**config.mk**
```make
export PLATFORM = asap7
export DESIGN_NAME = branch_predict_unit_flat
export DESIGN_NICKNAME = d
export VERILOG_FILES = /design/src/rtl/branch_predict_unit_if.sv /design/src/rtl/branch_predict_unit.sv /design/src/flat_wrapper.sv
export SDC_FILE = /design/constraint.sdc
export NUM_CORES = 2
export LEC_CHECK = 0
export BUFFER_PORTS_ARGS = -buffer_cell BUFx2_ASAP7_75t_R
export CORE_MARGIN = 3
export CORE_UTILIZATION = 60
export CORNER = TC
export DETAILED_ROUTE_END_ITERATION = 6
export PLACE_DENSITY = 0.81
export SETUP_SLACK_MARGIN = 10.0
export SLEW_MARGIN = 20
export SYNTH_ARGS = -nofsm -noshare
export SYNTH_HDL_FRONTEND = slang
export SYNTH_SLANG_ARGS = --single-unit
```
**constraint.sdc**
```tcl
# times in ps, capacitances in fF
create_clock -name clk -period 740 [get_ports clk]
set_clock_uncertainty 10 [all_clocks]
set_input_delay 111 -clock clk [delete_from_list [all_inputs] [get_ports clk]]
set_output_delay 111 -clock clk [all_outputs]
set_load 2 [all_outputs]
```
**src/rtl/branch_predict_unit_if.sv**
```systemverilog
// Fetch-lookup, EX-resolve and statistics signals of the branch predictor, bundled.
// master = pipeline side (drives PCs and resolved outcomes), slave = predictor.
interface branch_predict_unit_if #(
    parameter int ADDR_W = 32,
    parameter int STAT_W = 32
);
    logic [ADDR_W-1:0] pc_f;
    logic              pred_taken;
    logic [ADDR_W-1:0] pred_target;
    logic              upd_valid;
    logic [ADDR_W-1:0] upd_pc;
    logic              upd_taken;
    logic [ADDR_W-1:0] upd_target;
    logic              upd_pred_taken;
    logic [ADDR_W-1:0] upd_pred_target;
    logic              mispredict;
    logic [ADDR_W-1:0] redirect_pc;
    logic [STAT_W-1:0] stat_total;
    logic [STAT_W-1:0] stat_miss;

    modport master (
        output pc_f, upd_valid, upd_pc, upd_taken, upd_target, upd_pred_taken, upd_pred_target,
        input  pred_taken, pred_target, mispredict, redirect_pc, stat_total, stat_miss
    );

    modport slave (
        input  pc_f, upd_valid, upd_pc, upd_taken, upd_target, upd_pred_taken, upd_pred_target,
        output pred_taken, pred_target, mispredict, redirect_pc, stat_total, stat_miss
    );
endinterface

```
**src/rtl/branch_predict_unit.sv**
```systemverilog
// Dynamic branch predictor: direct-mapped 2-bit BHT + tagged BTB; optional counters under BRANCH_STATS_EN.
// Latency: lookup and resolve are combinational; table updates land on the next posedge.
// Backpressure: none, one lookup and at most one update accepted every cycle.
module branch_predict_unit #(
    parameter int         ADDR_W   = 32,
    parameter int         IDX_W    = 6,
    parameter logic [1:0] CNT_INIT = 2'b01,
    parameter int         STAT_W   = 32
) (
    input  logic                 clk,
    input  logic                 reset,
    branch_predict_unit_if.slave bp
);
    localparam int DEPTH = 1 << IDX_W;
    localparam int TAG_W = ADDR_W - IDX_W - 2;

    logic [1:0]        bht        [DEPTH];
    logic [DEPTH-1:0]  btb_valid;
    logic [TAG_W-1:0]  btb_tag    [DEPTH];
    logic [ADDR_W-1:0] btb_target [DEPTH];

    logic [IDX_W-1:0]  idx_f, idx_u;
    logic [TAG_W-1:0]  tag_f, tag_u;
    logic              hit_f, taken_f;
    logic [ADDR_W-1:0] correct_u;
    logic              unused_pred_taken;

    // The fetch-time direction guess is irrelevant here: only the next-PC decides a flush.
    assign unused_pred_taken = bp.upd_pred_taken;

    always_comb begin
        idx_f          = bp.pc_f[IDX_W+1:2];
        tag_f          = bp.pc_f[ADDR_W-1:IDX_W+2];
        hit_f          = btb_valid[idx_f] && (btb_tag[idx_f] == tag_f);
        taken_f        = hit_f && bht[idx_f][1];
        bp.pred_taken  = taken_f;
        bp.pred_target = taken_f ? btb_target[idx_f] : bp.pc_f + ADDR_W'(4);
    end

    always_comb begin
        idx_u          = bp.upd_pc[IDX_W+1:2];
        tag_u          = bp.upd_pc[ADDR_W-1:IDX_W+2];
        correct_u      = bp.upd_taken ? bp.upd_target : bp.upd_pc + ADDR_W'(4);
        bp.redirect_pc = correct_u;
        bp.mispredict  = bp.upd_valid && (correct_u != bp.upd_pred_target);
    end

    always_ff @(posedge clk or negedge reset) begin
        if (!reset) begin
            btb_valid <= '0;
            for (int i = 0; i < DEPTH; i++) begin
                bht[i] <= CNT_INIT;
            end
        end else if (bp.upd_valid) begin
            if (bp.upd_taken) begin
                btb_valid[idx_u] <= 1'b1;
                if (bht[idx_u] != 2'b11) bht[idx_u] <= bht[idx_u] + 2'd1;
            end else if (bht[idx_u] != 2'b00) begin
                bht[idx_u] <= bht[idx_u] - 2'd1;
            end
        end
    end

    // Tag/target content is only ever trusted behind btb_valid, so it needs no reset.
    always_ff @(posedge clk) begin
        if (bp.upd_valid && bp.upd_taken) begin
            btb_tag[idx_u]    <= tag_u;
            btb_target[idx_u] <= bp.upd_target;
        end
    end

`ifdef BRANCH_STATS_EN
    logic [STAT_W-1:0] total_q, miss_q;

    always_ff @(posedge clk or negedge reset) begin
        if (!reset) begin
            total_q <= '0;
            miss_q  <= '0;
        end else begin
            if (bp.upd_valid && (total_q != '1)) total_q <= total_q + STAT_W'(1);
            if (bp.mispredict && (miss_q != '1))  miss_q  <= miss_q + STAT_W'(1);
        end
    end

    assign bp.stat_total = total_q;
    assign bp.stat_miss  = miss_q;
`else
    assign bp.stat_total = '0;
    assign bp.stat_miss  = '0;
`endif
endmodule

```
**src/flat_wrapper.sv**
```systemverilog
// flat-port wrapper written by rule: the top's interface ports become plain ports
module branch_predict_unit_flat 
#(
    parameter int         ADDR_W   = 32,
    parameter int         IDX_W    = 6,
    parameter logic [1:0] CNT_INIT = 2'b01,
    parameter int         STAT_W   = 32
)
  (clk, reset, bp_pc_f, bp_upd_valid, bp_upd_pc, bp_upd_taken, bp_upd_target, bp_upd_pred_taken, bp_upd_pred_target, bp_pred_taken, bp_pred_target, bp_mispredict, bp_redirect_pc, bp_stat_total, bp_stat_miss);
  branch_predict_unit_if #(.ADDR_W(ADDR_W), .STAT_W(STAT_W)) bp_i ();
  input  logic clk;
  input  logic reset;
  input wire logic [$bits(bp_i.pc_f)-1:0] bp_pc_f;
  input wire logic [$bits(bp_i.upd_valid)-1:0] bp_upd_valid;
  input wire logic [$bits(bp_i.upd_pc)-1:0] bp_upd_pc;
  input wire logic [$bits(bp_i.upd_taken)-1:0] bp_upd_taken;
  input wire logic [$bits(bp_i.upd_target)-1:0] bp_upd_target;
  input wire logic [$bits(bp_i.upd_pred_taken)-1:0] bp_upd_pred_taken;
  input wire logic [$bits(bp_i.upd_pred_target)-1:0] bp_upd_pred_target;
  output wire logic [$bits(bp_i.pred_taken)-1:0] bp_pred_taken;
  output wire logic [$bits(bp_i.pred_target)-1:0] bp_pred_target;
  output wire logic [$bits(bp_i.mispredict)-1:0] bp_mispredict;
  output wire logic [$bits(bp_i.redirect_pc)-1:0] bp_redirect_pc;
  output wire logic [$bits(bp_i.stat_total)-1:0] bp_stat_total;
  output wire logic [$bits(bp_i.stat_miss)-1:0] bp_stat_miss;
  assign bp_i.pc_f = bp_pc_f;
  assign bp_i.upd_valid = bp_upd_valid;
  assign bp_i.upd_pc = bp_upd_pc;
  assign bp_i.upd_taken = bp_upd_taken;
  assign bp_i.upd_target = bp_upd_target;
  assign bp_i.upd_pred_taken = bp_upd_pred_taken;
  assign bp_i.upd_pred_target = bp_upd_pred_target;
  assign bp_pred_taken = bp_i.pred_taken;
  assign bp_pred_target = bp_i.pred_target;
  assign bp_mispredict = bp_i.mispredict;
  assign bp_redirect_pc = bp_i.redirect_pc;
  assign bp_stat_total = bp_i.stat_total;
  assign bp_stat_miss = bp_i.stat_miss;
  branch_predict_unit #(.ADDR_W(ADDR_W), .IDX_W(IDX_W), .CNT_INIT(CNT_INIT), .STAT_W(STAT_W)) u_core (.clk(clk), .reset(reset), .bp(bp_i));
endmodule
```
After elaboration in Yosys (flattened, before gate mapping)
Memory sizes are Yosys's and may differ from the RTL's. Cells that the tools add are included.

Bits in registers: 192. Bits in writable memories: 3584. Input bits: 133. Output and inout port bits: 130. Word-level logic and storage cells: 115. Memories kept: 2.

Memories: u_core.btb_target (depth 64, bits a word 32, read ports 1, clocked after memory_dff 0, wr ports 1, RTL line branch_predict_unit.sv:20) `logic [ADDR_W-1:0] btb_target [DEPTH];`; u_core.btb_tag (depth 64, bits a word 24, read ports 1, clocked after memory_dff 0, wr ports 1, RTL line branch_predict_unit.sv:19) `logic [TAG_W-1:0] btb_tag [DEPTH];`.

Add/sub/neg operators: 4. Order comparisons: 6. Equal/unequal tests: 4. Mux-type cells: 21. Bitwise gates (word level): 3. Reductions and logical operators: 10.

Operators with widths (number): $mux W128 (3); $bwmux W128 (2); $add A32 B3 Y32 const B (2); $mux W32 (2); $or A64 B64 Y64 (1); $ne A32 B32 Y1 (1); $bmux W2 S6 (2); $eq A24 B24 Y1 (1); $ge A7 B7 Y1 const B (2); $lt A6 B7 Y1 const B (2); $not A6 Y7 (2); $demux W2 S6 (1); $mux W2 (5); $lt A7 B1 Y1 const B (1); $bmux W1 S6 (1); $demux W1 S6 (1); $ge A6 B1 Y1 const B (1); $logic_and A1 B1 Y1 (6); $mux W1 (4); $reduce_bool A2 Y1 (2); $reduce_and A3 Y1 (1); $add A2 B1 Y2 const B (1); $ne A2 B1 Y1 const B (1); $ne A2 B2 Y1 const B (1); other kinds (2) (2).

Depth between registers and ports, before layout
Depth in word-level cells: 8. Mapped depth: 17. Gate-level depth less buffers: 11.

Worst setup path after synthesis
No wires, ideal clock.

Path type: input port to output port. Start: in bp_pc_f[3]. End: out bp_pred_target[31]. Arrival: 551.7 ps. Data required time: 619.0 ps. Setup slack: 67.3 ps. Cell stages on the path: 13. Path buffers: 2. Path through: BUFx6f -> BUFx6f -> AND5x2 -> AND5x2 -> AND5x2 -> AND5x2 -> AND4x1 -> AND4x2 -> AND4x1 -> AND3x1 -> XOR2x1 -> OR2x2 -> OA21x2.

Cells in the longest elaborated chain, start to end: 6. Elaborated cells between the ends (all ways): 13. Those cells by class: 1 x add/sub; 1 x eq/ne; 6 x mux; 1 x bitwise; 2 x reduce/logical; 2 x memory.

Ends and longest elaborated chain: start: declaration (RTL line flat_wrapper.sv:13) `input wire logic [$bits(bp_i.pc_f)-1:0] bp_pc_f;`; parallel branches: the longest is 5 deep, another holds $mem_v2 Z64 W24; $mux W32 (*) (RTL line branch_predict_unit.sv:37) `bp.pred_target = taken_f ? btb_target[idx_f] : bp.pc_f + ADDR_W'(4);`; end: declaration (RTL line flat_wrapper.sv:21) `output wire logic [$bits(bp_i.pred_target)-1:0] bp_pred_target;`.

Mark *: on every way between the ends. The select of a mux whose other input is x is not followed.

Final worst setup path
Start: in bp_pc_f[4]. End: out bp_pred_target[2].

Same word-level chain as after synthesis.

==> impl_metrics.yaml <==
clock_network:
  cts_sinks: 3776
  cts_made_buffers: 195
  clock_latency_ps: 136
  cts_buffer_depth: 4
  cts_max_level: 4
  cts_tree: "built"
  cts_root_buf: "BUFx16f"
  clk_pin_slew_worst_paths_ps: 17
layout:
  final_cell_mix: "4535 x AO21x1, 3584 x DFFHQNx1, 3402 x NOR2x1"
  multi_input_area_sq_um: 1239
  n_antenna_cell: 0
  regArea_sq_um: 1118
  layout_commonest_cell: "AO21x1"
  drive_above_1_share_pct: 23.31
  area_growth_pct: 5.385
  num-nets-final: 19140
  n_fill_cell: 19870
routing:
  first_pass_iters: 5
  drc: 0
  wl_um: 74200
  route.m3.wl_um: 34750
  drt-m2-wl_um: 21790
  postRouteAntennaNets: 0
  vias: 185000
  wl_per_cell_um: 3.731
  avgViaCountPerCell: 9.306
  wl_m4_um: 14280
  drtIter0Drc: 5941
yosys:
  yosys_warnings: 1
  synth_cell_types: 47
  syn_area_sq_um: 2536
  ys_ff_latch: 3776
  synth-main-ff-cell: "DFFHQNx1"
  async_reset_ff_share_pct: 5.085
  yosysSeqAreaShare_pct: 44.09
  synthCells: 19350
  synth_area_per_cell_sq_um: 0.1310
grt:
  grt_overflow_total: 0
  grt_first_pass_wirelength_um: 102600
  grt_usage_pct: 16.66
  first_global_vias: 156000
  grt_max_degree: 111
status:
  violations: "setup timing"
  status: "finished with violations"
timing:
  fin_crit_sh_pct: 109.1
  max_freq_mhz: 1238
  final_max_slew_viol_count: 0
  setup-violations-final: 32
  final_hold_viol_count: 0
  grt_setup_unrepaired: "yes"
  finalCriticalPeriod_ps: 807.5
  slew_headroom_pct: 14.37
  tightest_slew_ps: 274.0
  setup_ws_ps: -67.51
flow_run:
  cap_viol_max_count: 0
setup_path:
  cp-end-kind: "primary output"
  crit_fanout: 57
  crit_path_start_kind: "input port"
  criticalPathCategory: "input port to primary output"
  cp.required_ps: 619
  worstPathArrival_ps: 687
die:
  start_util_pct: 60.49
  dieArea_sq_um: 5042
  pin_count: 263
  core_area_sq_um: 4192
  die_h_um: 71.01
  rows: 239
  die_w_um: 71.01
hold_path:
  hold_path_class: "input port to flip-flop"
pwr:
  p_per_area_nw_per_um2: 6011
  peakVddDrop_mv: 5.664
  p_leak_nw: 2381
  power_mw: 16.06
placed_design:
  dp_slack_ps: -89.23
  port_buffers: 197
  dp_hpwl_um: 47340
  gp_congestion: 0.6495
## final cells by class
class | count | share of cell area, %
Tie cell | 256 | 0.4190
Timing Repair Buffer | 1281 | 5.465
Multi-Input combinational cell | 12870 | 46.36
Clock inverter | 42 | 0.1975
Sequential cell | 3776 | 41.83
Clock buffer | 310 | 3.881
Tap cell | 719 | 0.7846
Inverter | 630 | 1.056
## worst paths after layout
kind,start,end,slack [ps],cells past startpoint
worst max-delay path,bp_pc_f[4],bp_pred_target[2],-68,14
worst min-delay path,bp_upd_target[11],u_core.btb_target[43][11]$_DFFE_PP_,24,2
worst max register to register,u_core.bht[41]$_DFFE_PN0P_,u_core.bht[28]$_DFFE_PN1P_,218,12
worst min register to register,u_core.btb_valid[34]$_DFFE_PN0P_,u_core.btb_valid[34]$_DFFE_PN0P_,45,1
max in group asynchronous,reset,u_core.bht[52]$_DFFE_PN1P_,515,5
min in group asynchronous,reset,u_core.bht[55]$_DFFE_PN0P_,39,4
## Yosys cell counts, types with 81 or more instances
cell	number	area [sq um]
BUFx2	2036	148.4
AO22x1	81	10.63
OA211x2	610	71.15
OAI21x1	94	10.96
NAND2x1	627	54.85
OR3x1	300	26.24
INVx1	629	27.51
AOI21x1	139	16.21
AND2x2	1015	88.79
OA22x2	262	38.20
AO21x1	4537	396.9
OR2x2	172	15.05
DFFHQNx1	3584	1045
AO221x1	216	31.49
AND3x1	387	33.85
OA222x2	232	40.59
OA21x2	314	32.05
DFFASRHQNx1	192	72.78
NOR2x1	3406	298.0
## cell families (layout without fill, tap and decap cells)
kind of cell / after synthesis / after routing / synth area share (%)
flip-flops: 3776 / 3776 / 44.09
XOR/XNOR: 97 / 97 / 0.6141
other: 2 / 256 / 0.003450
AO/OA/AOI/OAI: 6723 / 6723 / 27.17
buffers and inverters: 2703 / 2263 / 7.084
AND/OR/NAND/NOR: 6050 / 6050 / 21.04
## worst max-delay path: stages
cell and delay (ps):
BUFx8 23, INVx4 23, BUFx3 33, BUFx3 42, BUFx10 48, BUFx24 49, OA211x2 87, OR3x1 34
AND3x1 20, AO21x1 24, AO21x1 32, NAND2x2 18, OA21x2 24, BUFx6f 19
## through the flow
step	instances	hold slack (ps)	utilization [%]	setup TNS [ps]	area, sq um
final	19880	23.79	63.75	-1734	2672
after global routing	19880	14.58	63.75	-2100	2672
after CTS	19830	0.5773	63.39	-2149	2657
after detailed placement	19440	44.75	60.65	-2574	2542
after global placement	19440	44.61	60.64	-2386	2542
after floorplan	19610	43.12	-	0	2547
## routing by layer
metal / global-route usage [%] / part of all wire, % / up-vias
M7: 0.04022 / 0.044 / -
M6: 0.2199 / 0.20 / 18
M5: 4.176 / 4.3 / 104
M4: 6.650 / 19 / 1789
M3: 33.42 / 47 / 18170
M2: 37.00 / 29 / 100200
M1: - / - / 64790
## registers in the layout, indices dropped and copies added, names as in the netlist
| register | count |
|---|---|
| u_core.btb_tag | 1536 |
| u_core.bht | 128 |
| u_core.btb_target | 2048 |
| u_core.btb_valid | 64 |
## timing repair
| item | in CTS | in global routing |
|---|---|---|
| gates cloned | 2 | 11 |
| setup buffers | 5 | 37 |
| hold buffers | 27 | 0 |
| pin swaps | 10 | 18 |
| resized for setup | 74 | 108 |
| hold endpoints to repair | 119 | 0 |
| setup endpoints to repair | 33 | 33 |
## where the power goes
group          internal [mW]  switching [mW]
sequential              7.31           0.597
clock                   3.13            2.18
combinational           1.62            1.22
total                   12.1            4.00
Power figures use the tool's default switching activity.
